==> src/rtl/ddr_cmd_sched.sv <==
// DDR1 command scheduler: one request at a time, ACTIVE then READ/WRITE with auto-precharge.
// Auto-refresh takes priority over user requests; the state is visible on dbg_state.
module ddr_cmd_sched #(
  parameter int BA_BITS  = 2,
  parameter int ROW_BITS = 13,
  parameter int COL_BITS = 10,
  parameter int T_RCD    = 3,
  parameter int T_RECOV  = 6,
  parameter int T_RFC    = 10,
  parameter int T_REFI   = 780
) (
  input  logic                                 core_clk,
  input  logic                                 core_rstn_sync,
  input  logic                                 init_done,
  input  logic                                 req_valid,
  output logic                                 req_ready,
  input  logic                                 req_write,
  input  logic [BA_BITS+ROW_BITS+COL_BITS-1:0] req_addr,
  output logic                                 cmd_cs_n,
  output logic                                 cmd_ras_n,
  output logic                                 cmd_cas_n,
  output logic                                 cmd_we_n,
  output logic [BA_BITS-1:0]                   cmd_ba,
  output logic [ROW_BITS-1:0]                  cmd_a,
  output logic                                 rd_issue,
  output logic                                 wr_issue,
  output logic                                 ref_busy,
  output logic [2:0]                           dbg_state
);

  localparam int ADDR_W = BA_BITS + ROW_BITS + COL_BITS;
  localparam int REFI_W = $clog2(T_REFI);
  localparam int WAIT_W = $clog2(T_RCD + T_RECOV + T_RFC + 1);

  localparam logic [3:0] CMD_NOP   = 4'b0111;
  localparam logic [3:0] CMD_ACT   = 4'b0011;
  localparam logic [3:0] CMD_READ  = 4'b0101;
  localparam logic [3:0] CMD_WRITE = 4'b0100;
  localparam logic [3:0] CMD_AREF  = 4'b0001;
  localparam logic [3:0] CMD_DESEL = 4'b1111;

  typedef enum logic [2:0] {
    S_INIT, S_IDLE, S_ACT, S_TRCD, S_RW, S_RECOV, S_REF, S_TRFC
  } state_t;

  state_t              state, state_n;
  logic [WAIT_W-1:0]   wait_cnt, wait_n;
  logic [REFI_W-1:0]   ref_cnt, ref_cnt_n;
  logic                ref_pend, ref_pend_n, ref_wrap;
  logic [ADDR_W-1:0]   addr_q, addr_n;
  logic                write_q, write_n;
  logic                take_req;
  logic [3:0]          cmd_n;
  logic [BA_BITS-1:0]  ba_n;
  logic [ROW_BITS-1:0] a_n, col_a;
  logic                ready_n, rd_n, wr_n, busy_n;

  assign dbg_state = state;

  // Handshake: a request is taken on any clock edge where req_valid && req_ready;
  // req_ready is registered and only ever high in S_IDLE with no refresh pending.
  assign take_req = req_valid && req_ready;
  assign ref_wrap = (ref_cnt == REFI_W'(T_REFI - 1));

  always_comb begin
    state_n    = state;
    wait_n     = wait_cnt;
    addr_n     = addr_q;
    write_n    = write_q;
    ref_cnt_n  = ref_wrap ? '0 : ref_cnt + REFI_W'(1);
    ref_pend_n = ref_pend || ref_wrap;
    if (!init_done) begin
      state_n    = S_INIT;
      ref_cnt_n  = '0;
      ref_pend_n = 1'b0;
    end else begin
      case (state)
        S_INIT: state_n = S_IDLE;
        S_IDLE: begin
          if (ref_pend) begin
            state_n    = S_REF;
            ref_pend_n = ref_wrap;
          end else if (take_req) begin
            state_n = S_ACT;
            addr_n  = req_addr;
            write_n = req_write;
          end
        end
        S_ACT: begin
          state_n = (T_RCD > 1) ? S_TRCD : S_RW;
          wait_n  = WAIT_W'((T_RCD > 1) ? T_RCD - 2 : 0);
        end
        S_TRCD: begin
          if (wait_cnt == '0) state_n = S_RW;
          else                wait_n  = wait_cnt - WAIT_W'(1);
        end
        S_RW: begin
          state_n = S_RECOV;
          wait_n  = WAIT_W'(T_RECOV - 1);
        end
        S_RECOV: begin
          if (wait_cnt == '0) state_n = S_IDLE;
          else                wait_n  = wait_cnt - WAIT_W'(1);
        end
        S_REF: begin
          state_n = (T_RFC > 1) ? S_TRFC : S_IDLE;
          wait_n  = WAIT_W'((T_RFC > 1) ? T_RFC - 2 : 0);
        end
        S_TRFC: begin
          if (wait_cnt == '0) state_n = S_IDLE;
          else                wait_n  = wait_cnt - WAIT_W'(1);
        end
        default: state_n = S_INIT;
      endcase
    end
  end

  // Bus values are decoded from the next state so every pin is a plain flop.
  always_comb begin
    col_a                 = '0;
    col_a[COL_BITS-1:0]   = addr_n[COL_BITS-1:0];
    col_a[10]             = 1'b1;
    cmd_n   = CMD_NOP;
    ba_n    = '0;
    a_n     = '0;
    rd_n    = 1'b0;
    wr_n    = 1'b0;
    busy_n  = (state_n == S_REF) || (state_n == S_TRFC);
    ready_n = (state_n == S_IDLE) && !ref_pend_n;
    case (state_n)
      S_INIT: cmd_n = CMD_DESEL;
      S_ACT: begin
        cmd_n = CMD_ACT;
        ba_n  = addr_n[ADDR_W-1 -: BA_BITS];
        a_n   = addr_n[COL_BITS +: ROW_BITS];
      end
      S_RW: begin
        cmd_n = write_n ? CMD_WRITE : CMD_READ;
        ba_n  = addr_n[ADDR_W-1 -: BA_BITS];
        a_n   = col_a;
        rd_n  = !write_n;
        wr_n  = write_n;
      end
      S_REF:   cmd_n = CMD_AREF;
      default: cmd_n = CMD_NOP;
    endcase
  end

  always_ff @(posedge core_clk or negedge core_rstn_sync) begin
    if (!core_rstn_sync) begin
      state     <= S_INIT;
      wait_cnt  <= '0;
      ref_cnt   <= '0;
      ref_pend  <= 1'b0;
      addr_q    <= '0;
      write_q   <= 1'b0;
      {cmd_cs_n, cmd_ras_n, cmd_cas_n, cmd_we_n} <= CMD_DESEL;
      cmd_ba    <= '0;
      cmd_a     <= '0;
      req_ready <= 1'b0;
      rd_issue  <= 1'b0;
      wr_issue  <= 1'b0;
      ref_busy  <= 1'b0;
    end else begin
      state     <= state_n;
      wait_cnt  <= wait_n;
      ref_cnt   <= ref_cnt_n;
      ref_pend  <= ref_pend_n;
      addr_q    <= addr_n;
      write_q   <= write_n;
      {cmd_cs_n, cmd_ras_n, cmd_cas_n, cmd_we_n} <= cmd_n;
      cmd_ba    <= ba_n;
      cmd_a     <= a_n;
      req_ready <= ready_n;
      rd_issue  <= rd_n;
      wr_issue  <= wr_n;
      ref_busy  <= busy_n;
    end
  end

endmodule

==> config.mk <==
export PLATFORM = asap7
export DESIGN_NAME = ddr_cmd_sched
export DESIGN_NICKNAME = d
export VERILOG_FILES = /design/src/rtl/ddr_cmd_sched.sv
export SDC_FILE = /design/constraint.sdc
export NUM_CORES = 1
export LEC_CHECK = 0
export BUFFER_PORTS_ARGS = -buffer_cell BUFx2_ASAP7_75t_R
export CAP_MARGIN = 0
export CORE_MARGIN = 3
export CORE_UTILIZATION = 55
export CORNER = TC
export DETAILED_ROUTE_END_ITERATION = 8
export PLACE_DENSITY = 0.79
export REMOVE_ABC_BUFFERS = 1
export SYNTH_ARGS = -nofsm -noshare
export SYNTH_HDL_FRONTEND = slang
export SYNTH_SLANG_ARGS = --single-unit
==> constraint.sdc <==
# times in ps, capacitances in fF
create_clock -name core_clk -period 840 [get_ports core_clk]
set_clock_uncertainty 5 [all_clocks]
set_input_delay 0 -clock core_clk [delete_from_list [all_inputs] [get_ports core_clk]]
set_output_delay 0 -clock core_clk [all_outputs]
set_load 2 [all_outputs]
==> After elaboration in Yosys (flattened, before gate mapping) <==
Cells that the tools add are included.
{ "word_totals": {"register_bits": 68, "latchBits": 0, "ram_bits": 0, "rom_bits": 0, "input_bits": 30, "out_inout_bits": 26, "word_cells": 73, "mem_count": 0} }
{ "op_classes": {"n_addsub": 2, "n_mul": 0, "n_div": 0, "order_cmp": 0, "n_eq_ne": 14, "n_shift": 0, "muxes": 27, "n_bitwise": 0, "n_reduce_logical": 14} }
{ "ops": {"columns": ["operator", "n"], "rows": [
  ["$mux 25", 4],
  ["$pmux 13 s2", 1],
  ["$eq 3x3->1 const B", 7],
  ["$pmux 3 s7", 1],
  ["$mux 10", 2],
  ["$pmux 5 s4", 1],
  ["$pmux 4 s4", 1],
  ["$mux 3", 5],
  ["$add 10x1->10 const B", 1],
  ["$eq 10x10->1 const B", 1],
  ["$mux 1", 10],
  ["$eq 3x2->1 const B", 3],
  ["$eq 3x1->1 const B", 2],
  ["$logic_not 3->1", 2],
  ["$logic_not 5->1", 1],
  ["$mux 5", 1],
  ["$sub 5x1->5 const B", 1],
  ["$reduce_bool 4->1", 1],
  ["$reduce_or 2->1", 2],
  ["$reduce_and 3->1", 1],
  ["$reduce_or 3->1", 1],
  ["$logic_and 1x1->1", 2],
  ["$logic_not 1->1", 2],
  ["$logic_or 1x1->1", 2],
  ["2 further kinds", 2]
]} }

==> Longest topological paths before layout <==
Gate-level depths: netlist of run 1.
{ "logic_depth": {"depth_word": 8, "depth_mapped": 8, "mapped_depth_nobuf": 5} }

==> Least setup slack after synthesis of run 1 <==
Ideal clock, no wire load.
{ "synth_path": {"kind": "reg2reg", "startpoint": "register wait_cnt[0]", "endpoint": "register cmd_a[2]", "setup_ps": 19.2, "arrival_time_ps": 267.8, "required_time_ps": 815.8, "setup_slack_ps": 548.0, "path_stages_with_launch": 8, "n_path_buf": 2, "synth_period_minus_slack_ps": 292.0, "cell_sequence": "DFFASRHQNx1 > AND5x2 > OA211x2 > OA21x2 > BUFx6f > AND3x4 > BUFx12f > AO22x2"} }
{ "synth_between": {"elab_chain_cells": 6, "elab_cells_between_ends": 8, "cone_classes": "eq/ne: 2; mux: 5; reduce/logical: 1"} }
{ "synth_rtl": {"columns": ["item", "line_no", "source"], "rows": [
  ["start, declared", "47", "logic [WAIT_W-1:0] wait_cnt, wait_n;"],
  ["start signal, assigned", "166", "wait_cnt <= wait_n;"],
  ["$logic_not 5->1 *", "94, 102, 110", null],
  ["$mux 3 (on tied branches)", "94, 102, 110", null],
  ["$pmux 3 s7 *", "77", "case (state)"],
  ["$mux 3 *", "72", "if (!init_done) begin"],
  ["via state_n[2]", "46", "state_t state, state_n;"],
  ["$eq 3x3->1 / $eq 3x2->1 (equally long branches)", "130", "case (state_n)"],
  ["$pmux 13 s2 *", "130", null],
  ["via a_n[2]", "55", "logic [ROW_BITS-1:0] a_n, col_a;"],
  ["end signal, assigned", "173", "cmd_a <= a_n;"],
  ["end, declared", "24", "output logic [ROW_BITS-1:0] cmd_a,"]
]} }
The timed path passes the listed nets; every way through them passes the cells marked *.
A chain may end at the register's enable or synchronous reset.

==> Worst setup path in the final report of run 1 <==
{ "layout_path": {"startpoint": "register state[1], in the netlist dbg_state[1]", "endpoint": "register rd_issue"} }
{ "layout_between": {"elab_chain_cells": 6, "elab_cells_between_ends": 20, "cone_classes": "eq/ne: 8; mux: 9; reduce/logical: 3"} }
{ "layout_rtl": {"columns": ["item", "line_no", "source"], "rows": [
  ["start, declared", "46", null],
  ["start signal, assigned", "165", "state <= state_n;"],
  ["$eq 3x3->1 / $mux 3 (equally long branches)", "77, 83", null],
  ["$reduce_or 2->1 (no source line) / $mux 3 (equally long branches)", null, null],
  ["$pmux 3 s7", "77", null],
  ["$mux 3", "72", null],
  ["$eq 3x3->1", "130", null],
  ["$mux 1 *", "130", null],
  ["via rd_n", "56", "logic ready_n, rd_n, wr_n, busy_n;"],
  ["end signal, assigned", "175", "rd_issue <= rd_n;"],
  ["end, declared", "25", "output logic rd_issue,"]
]} }
Marked as above.

==> flow_summary.ini, run 1 <==
[clock_tree]
cts_htree_levels = 2
cts_resized = 0
cts_tree = built
clk_latency_ps = 58
cts_sinks = 55
cts_buffers = 5
path_clk_slew_ps = 48
root_buffer = BUFx2
clock_tree.buffer_depth = 2

[global_routing]
grt_util_all_layers = 0.0522
grt_remaining_overflow = 0
grt_max_degree = 56
grt_pass1_vias = 2781
grt_pass1_wl_um = 1410

[yosys]
synth.most_common_cell = DFFASRHQNx1
ys_warn_count = 1
synth_common_cells = 55 x DFFASRHQNx1, 33 x INVx1, 24 x NAND2x1
synthTopCellsByArea = DFFASRHQNx1 56%, NAND2x1 5.6%, OA21x2 4.1%
synth_top_area_share = 0.557
netlist_instances = 230
ys_async_sr_fraction = 1.00
ys_ff_latch = 55
synth_top_area_cell = DFFASRHQNx1
yosysUniqueCellTypes = 34
synthFlopType = DFFASRHQNx1
yosysSeqAreaShare = 0.557
syn_avg_cell_area_um2 = 0.163
synth_area_um2 = 37.4

[detailed_routing]
drt_iter0_drc = 97
via_per_inst = 5.85
drcViolationCount = 0
wl_um = 877
ant_nets = 0
first_pass_iters = 4
vias = 2903
routedWlPerCell_um = 1.77

[sta]
hold_viol = 0
clock.fmax_mhz = 2460
rsz0062_at_grt = no
slew_violations = 0
tightest_slew_ps = 204
post-route-period-util = 0.483
worst_slack_ps = 434
finalHoldWorstSlack_ps = 2.76
finalSetupViolations = 0
slew_headroom = 0.363
fin_crit_ps = 406
fin_tns_setup_ps = 0

[critical_path]
startpoint_type = register
end_kind = register
critPathRequiredTime_ps = 878
arrival_ps = 444
criticalPathCategory = register to register
crit_path_max_fanout = 23

[placed_design]
pre_cts_ws_ps = 475
dpl.hpwl_um = 582
gp_congestion = 0.504
numPortBuffers = 55

[final_layout]
drive_gt1_frac = 0.493
layout.nets = 467
multi_input_area_um2 = 13.4
syn_to_final_growth_pct = 39.7
diodes = 0
fillCellCount = 260
regArea_um2 = 20.8

[floorplan]
coreArea_um2 = 64.3
io_pins = 56
start_util = 0.583
rows = 29
dieWidth_um = 14.3
die_height_um = 14.3
dieArea_um2 = 203

[power_and_ir_drop]
p_per_area_nw_per_um2 = 3930
peakVddDrop_mv = 1.08
leakage_nw = 37.5

[outcome]
status = completed

[flow_run]
drv_cap = 0

[min_path]
hold_class = input port to register
## state kept, by name, summed over array words and instances (netlist names), 2 cells and up
signal	cells
addr_q	12
cmd_a	13
cmd_ba	2
dbg_state	3
ref_cnt	10
wait_cnt	5
## per-stage QoR
step           cells  cell area (um2)  total power (W)  utilization
2_1_floorplan    272             38.3         0.000139            -
3_3_place_gp     386             44.1         0.000151        0.686
3_5_place_dp     386             44.1         0.000153        0.686
4_1_cts          494             52.2         0.000205        0.812
5_1_grt          496             52.3         0.000213        0.814
6_report         496             52.3         0.000206        0.814
## where the power goes
group | internal [W] | switching [W]
sequential | 0.0000784 | 0.0000136
clock | 0.0000156 | 0.0000235
combinational | 0.0000402 | 0.0000343
total | 0.000134 | 0.0000715
## cells by family (layout without fill, tap and decap cells)
logic type	count (synthesis)	count (layout)	synth area share
other	1	55	0.00117
XOR/XNOR	2	2	0.00857
buffers and inverters	48	202	0.0841
AND/OR/NAND/NOR	74	74	0.189
flip-flops	55	55	0.557
AO/OA/AOI/OAI	50	50	0.160
## placed cells by master (no fill, tap or decap), types with 6 or more instances in the layout
cell / n
BUFx2: 162
DFFASRHQNx1: 55
TIEHIx1: 55
INVx1: 33
NAND2x1: 24
OA21x2: 15
AO22x2: 10
AND3x1: 10
OR3x1: 9
AND2x2: 8
AO21x1: 7
NOR2x1: 6
## routing by layer
layer  part of all wire  vias up  track usage  routed length, um
M5                0.062        0       0.0231                 54
M2                 0.35     1581        0.113                311
M7                    0        -            0                  0
M1                    -     1114            -                  -
M3                 0.49      177       0.0998                426
M6                    0        0            0                  0
M4                0.096       31       0.0189                 84
## final cells by class
| cell class | count | share of cell area |
|---|---|---|
| flip-flops and latches | 55 | 0.399 |
| multi-input cells | 126 | 0.256 |
| repair buffers | 158 | 0.220 |
| tie cells | 55 | 0.0460 |
| well taps | 58 | 0.0323 |
| inverters | 36 | 0.0309 |
| clock buffers | 7 | 0.0142 |
| clock inverters | 1 | 0.00139 |
## critical path, stage by stage, from the launching register on
cell and delay [ps]:
DFFASRHQNx1 110, NAND2x2 29, OR5x1 124, OA21x2 57
BUFx2 26, AOI211x1 14, BUFx2 21
## worst paths after layout
kind	cells past startpoint	start	slack (ps)	endpoint
setup / recovery	6	dbg_state[1]	434	rd_issue
hold / removal	5	req_addr[8]	3	addr_q[8]
setup reg to reg	6	dbg_state[1]	434	rd_issue
hold reg to reg	1	wait_cnt[4]	53	wait_cnt[4]
max in group asynchronous	5	core_rstn_sync	717	cmd_cas_n
min in group asynchronous	5	core_rstn_sync	10	cmd_a[11]
## timing repair
item | 4_1_cts | 5_1_grt
setup endpoints to repair | 0 | 0
hold buffers | 100 | 2
hold endpoints to repair | 104 | 3
setup buffers | 0 | 0
(Power assumes the default switching activity.)
==> inputs of run 2 (changes only) <==
--- a/config.mk
+++ b/config.mk
@@ -8,10 +8,10 @@
 export BUFFER_PORTS_ARGS = -buffer_cell BUFx2_ASAP7_75t_R
 export CAP_MARGIN = 0
 export CORE_MARGIN = 3
-export CORE_UTILIZATION = 55
+export CORE_UTILIZATION = 50
 export CORNER = TC
 export DETAILED_ROUTE_END_ITERATION = 8
-export PLACE_DENSITY = 0.79
+export PLACE_DENSITY = 0.76
 export REMOVE_ABC_BUFFERS = 1
 export SYNTH_ARGS = -nofsm -noshare
 export SYNTH_HDL_FRONTEND = slang
==> constraint.sdc (replaced) <==
# times in ps, capacitances in fF
create_clock -name core_clk -period 360 [get_ports core_clk]
set_clock_uncertainty 5 [all_clocks]
set_input_delay 0 -clock core_clk [delete_from_list [all_inputs] [get_ports core_clk]]
set_output_delay 0 -clock core_clk [all_outputs]
set_load 2 [all_outputs]
==> run 2 against run 1 <==
Wire length increased by 14%. Clock-buffer cell count decreased by 1. Core utilization decreased by 6.4 points. Die area increased by 5.7%. Critical path depth unchanged. Register-to-register slack got worse by 390 ps. Sequential share of layout area decreased by 1.2 points. Sequential power increased by 130%. Non-clock buffer count increased by 17. Design area increased by 3.0%. First-iteration DRC count decreased by 41%. Power increased by 140%. Critical endpoint is now cmd_ba[0]. Largest power group unchanged. Highest routed layer unchanged.
==> flow_summary.ini, run 2 (same netlist as run 1, synthesis figures left out) <==
[outcome]
status = completed

[final_layout]
largest_register_ffs = 13
layout_common_cells = 176 x BUFx2, 55 x DFFASRHQNx1, 55 x TIEHIx1
regMostFlops = cmd_a
drive_gt1_frac = 0.512
diodes = 0
layout.cells.most_common = BUFx2
fillCellCount = 293
layout.nets = 484
syn_to_final_growth_pct = 43.9
reg_top3 = cmd_a x13, addr_q x12, ref_cnt x10

[global_routing]
grt_pass1_vias = 2713
grt_remaining_overflow = 0
grt_pass1_wl_um = 1360
grt_util_all_layers = 0.0488
grt_max_degree = 36

[detailed_routing]
first_pass_iters = 3
drcViolationCount = 0
vias = 3081
ant_nets = 0
via_per_inst = 5.96
drt_iter0_drc = 57
wl_um = 1000
routedWlPerCell_um = 1.94

[clock_tree]
cts_htree_levels = 2
root_buffer = BUFx2
path_clk_slew_ps = 52
hold_buffers = 101
clk_latency_ps = 61
clock_tree.buffer_depth = 2
cts_resized = 0
cts_tree = built
cts_sinks = 55
cts_buffers = 5
cts_setup_buffers = 0

[sta]
hold_viol = 0
finalHoldWorstSlack_ps = 5.44
slew_headroom = 0.503
fin_crit_ps = 318
clock.fmax_mhz = 3140
fin_tns_setup_ps = 0
tightest_slew_ps = 159
worst_slack_ps = 42.0
post-route-period-util = 0.883
finalSetupViolations = 0
slew_violations = 0
rsz0062_at_grt = no

[flow_run]
drv_cap = 0

[power_and_ir_drop]
p_total_w = 0.000489
leakage_nw = 39.0
p_per_area_nw_per_um2 = 9070
peakVddDrop_mv = 2.61

[placed_design]
gp_congestion = 0.511
pre_cts_ws_ps = 62.7
numPortBuffers = 55
dpl.hpwl_um = 579

[critical_path]
end_kind = register
startpoint_type = register
criticalPathCategory = register to register
arrival_ps = 360
crit_path_max_fanout = 15
critPathRequiredTime_ps = 402

[min_path]
hold_class = input port to register

[floorplan]
die_height_um = 14.7
start_util = 0.521
dieWidth_um = 14.7
rows = 31
io_pins = 56
dieArea_um2 = 215
coreArea_um2 = 71.9
==> run 2: final cells by class <==
cell class              instances  area (um2)  share of cell area
clock inverters                 2       0.423             0.00785
inverters                      36        1.62              0.0300
tie cells                      55        2.41              0.0446
repair buffers                175        12.8               0.238
well taps                      62        1.81              0.0335
multi-input cells             126        13.4               0.249
flip-flops and latches         55        20.8               0.387
clock buffers                   6       0.569              0.0106
==> run 2: layer usage <==
layer	wire length, um	global-route usage	vias up
M7	0	0	-
M6	0	0	0
M5	43	0.0197	0
M4	123	0.0205	29
M3	480	0.0900	259
M2	355	0.109	1645
M1	-	-	1148
==> run 2: worst paths after layout <==
check	slack (ps)	startpoint	endpoint	depth (start not counted)
setup / recovery	42	wait_cnt[0]	cmd_ba[0]	6
hold / removal	5	init_done	ref_cnt[3]	5
setup reg to reg	42	wait_cnt[0]	cmd_ba[0]	6
hold reg to reg	53	wait_cnt[4]	wait_cnt[4]	1
max in group asynchronous	250	core_rstn_sync	cmd_ras_n	5
min in group asynchronous	10	core_rstn_sync	cmd_ba[0]	6
==> run 2: power breakdown <==
group	internal, W	leakage, nW	switching, W
sequential	0.000183	8.92	0.0000282
clock	0.0000302	0.918	0.0000611
combinational	0.0000976	29.1	0.0000889
total	0.000311	39.0	0.000178
==> run 2: critical path, stage by stage, from the launching register on <==
cell         delay (ps)
DFFASRHQNx1          89
AND5x2               56
OA211x2              32
OA21x2               28
AND3x4               43
AO22x1               30
BUFx2                19
==> run 2: metrics by stage <==
stage / util / cell area (um2) / cells
after floorplan: - / 38.3 / 272
after global placement: 0.618 / 44.4 / 393
after detailed placement: 0.618 / 44.4 / 393
after CTS: 0.735 / 52.8 / 502
after global routing: 0.750 / 53.9 / 517
final: 0.750 / 53.9 / 517
==> inputs of run 3 (changes only) <==
--- a/config.mk
+++ b/config.mk
@@ -7,11 +7,13 @@
 export LEC_CHECK = 0
 export BUFFER_PORTS_ARGS = -buffer_cell BUFx2_ASAP7_75t_R
 export CAP_MARGIN = 0
+export CELL_PAD_IN_SITES_DETAIL_PLACEMENT = 1
+export CELL_PAD_IN_SITES_GLOBAL_PLACEMENT = 2
 export CORE_MARGIN = 3
-export CORE_UTILIZATION = 50
+export CORE_UTILIZATION = 34
 export CORNER = TC
 export DETAILED_ROUTE_END_ITERATION = 8
-export PLACE_DENSITY = 0.76
+export PLACE_DENSITY = 0.8
 export REMOVE_ABC_BUFFERS = 1
 export SYNTH_ARGS = -nofsm -noshare
 export SYNTH_HDL_FRONTEND = slang
==> run 3 against run 2 <==
Global-route usage down 0.55 points. Clock-buffer cell count down 1. Sequential share of layout area up 0.28 points. Largest cell class unchanged.
==> flow_summary.ini, run 3 (same netlist as run 1, synthesis figures left out) <==
[detailed_routing]
vias = 2957
wl_m3_um = 480
routed.top_layer = M5
wl_m2_um = 382
route.m4.wl_um = 95
drcViolationCount = 0
routedWlPerCell_um = 1.93
via_per_inst = 5.65
wl_um = 1010
first_pass_iters = 2
ant_nets = 0
drt_iter0_drc = 54

[critical_path]
reg2reg_from = wait_cnt[0]
slowest_delay_ps = 90
crit_family = simple AND/OR/NAND/NOR gates
end_kind = register
cpMaxStageDelayCell = DFFASRHQNx1
startpoint_type = register
worstPathCellList = AND5x2, OR3x1, OA211x2, AND3x4, AO22x2, BUFx2
critPathRequiredTime_ps = 416
regToRegEndpoint = cmd_a[2]
startpoint = wait_cnt[0]
arrival_ps = 374
rr_worst_depth = 6
r2r_slack_ps = 42
crit_path_max_fanout = 15
crit_buf_inv = 1
crit_cells = 6
crit_end = cmd_a[2]
criticalPathCategory = register to register

[final_layout]
fillCellCount = 741
syn_to_final_growth_pct = 42.9
layout_common_cells = 169 x BUFx2, 55 x DFFASRHQNx1, 55 x TIEHIx1
layout.nets = 479
regMostFlops = cmd_a
layout.cells.most_common = BUFx2
largest_register_ffs = 13
reg_top3 = cmd_a x13, addr_q x12, ref_cnt x10
drive_gt1_frac = 0.506
diodes = 0

[sta]
finalSetupViolations = 0
slew_headroom = 0.568
tightest_slew_ps = 138
slew_violations = 0
fin_tns_setup_ps = 0
hold_viol = 0
rsz0062_at_grt = no
clock.fmax_mhz = 3150
post-route-period-util = 0.882
finalHoldWorstSlack_ps = 3.87
fin_crit_ps = 318

[floorplan]
start_util = 0.360
io_pins = 56
dieWidth_um = 16.5
rows = 37
dieArea_um2 = 272
coreArea_um2 = 104
die_height_um = 16.5

[clock_tree]
cts_htree_levels = 2
cts_tree = built
cts_buffers = 5
path_clk_slew_ps = 50
cts_sinks = 55
clk_latency_ps = 58
cts_resized = 0
clock_tree.buffer_depth = 2
root_buffer = BUFx2

[placed_design]
numPortBuffers = 55
dpl.hpwl_um = 646
gp_congestion = 0.517

[global_routing]
grt_pass1_vias = 2891
grt_util_all_layers = 0.0433
grt_max_degree = 29
grt_pass1_wl_um = 1510
grt_remaining_overflow = 0

[flow_run]
drv_cap = 0

[power_and_ir_drop]
leakage_nw = 38.5
peakVddDrop_mv = 2.75
p_per_area_nw_per_um2 = 8770

[min_path]
hold_class = input port to register

[outcome]
status = completed
==> run 3: cell count changes in the layout (fill, tap and decap cells not counted), sizes merged <==
cell     previous run  this run
INV                37        38
CKINVDC             1         0
BUF               181       175
==> run 3: metal layers <==
metal / vias to the layer above / GRT usage
M7: - / 0
M1: 1137 / -
M5: 0 / 0.0151
M2: 1662 / 0.0919
M4: 25 / 0.0177
M6: 0 / 0
M3: 133 / 0.0858
==> run 3: tightest hold or removal path: stages <==
cell and delay [ps]:
BUFx2 15, BUFx2 17, BUFx2 18, OA21x2 23, BUFx2 18
==> run 3: where the power goes <==
part | internal, W | leakage (nW) | switching, W
sequential | 0.000183 | 8.92 | 0.0000271
combinational | 0.0000992 | 29.0 | 0.0000875
clock | 0.0000170 | 0.520 | 0.0000557
total | 0.000299 | 38.5 | 0.000170
==> run 3: repair_timing <==
| item | in CTS | in global routing |
|---|---|---|
| hold buffers | 101 | 8 |
| hold endpoints to repair | 77 | 8 |
| endpoints found under the setup margin | 0 | 0 |
| setup buffers | 0 | 0 |
==> run 3: how the worst min path moves through the flow <==
stage / from / end / slack (ps) / cells after the start
CTS: req_addr[13] / cmd_a[3] / -2 / 5
detailed placement: req_addr[22] / cmd_a[12] / 19 / 2
floorplan: core_rstn_sync / cmd_cas_n / -32 / 0
finish: req_addr[0] / addr_q[0] / 4 / 5
global route: req_write / wr_issue / 0.07 / 5
global placement: req_addr[22] / cmd_a[12] / 19 / 2
==> run 3: cell type report <==
type	count	area, um2	share of cell area
well taps	74	2.16	0.0403
clock buffers	5	0.365	0.00681
flip-flops and latches	55	20.8	0.390
inverters	36	1.62	0.0303
clock inverters	2	0.160	0.00300
repair buffers	170	12.5	0.234
multi-input cells	126	13.4	0.250
tie cells	55	2.41	0.0450
==> run 3: metrics by stage <==
stage / cells / utilization / setup WS (ps) / power [W] / area, um2
after global placement: 407 / 0.432 / 64.9 / 0.000359 / 45.0
after floorplan: 272 / - / 20.1 / 0.000325 / 38.3
final: 523 / 0.514 / 42.4 / 0.000469 / 53.5
after detailed placement: 407 / 0.432 / 63.0 / 0.000362 / 45.0
after global routing: 523 / 0.514 / 33.0 / 0.000488 / 53.5
after CTS: 515 / 0.508 / 45.8 / 0.000467 / 52.9
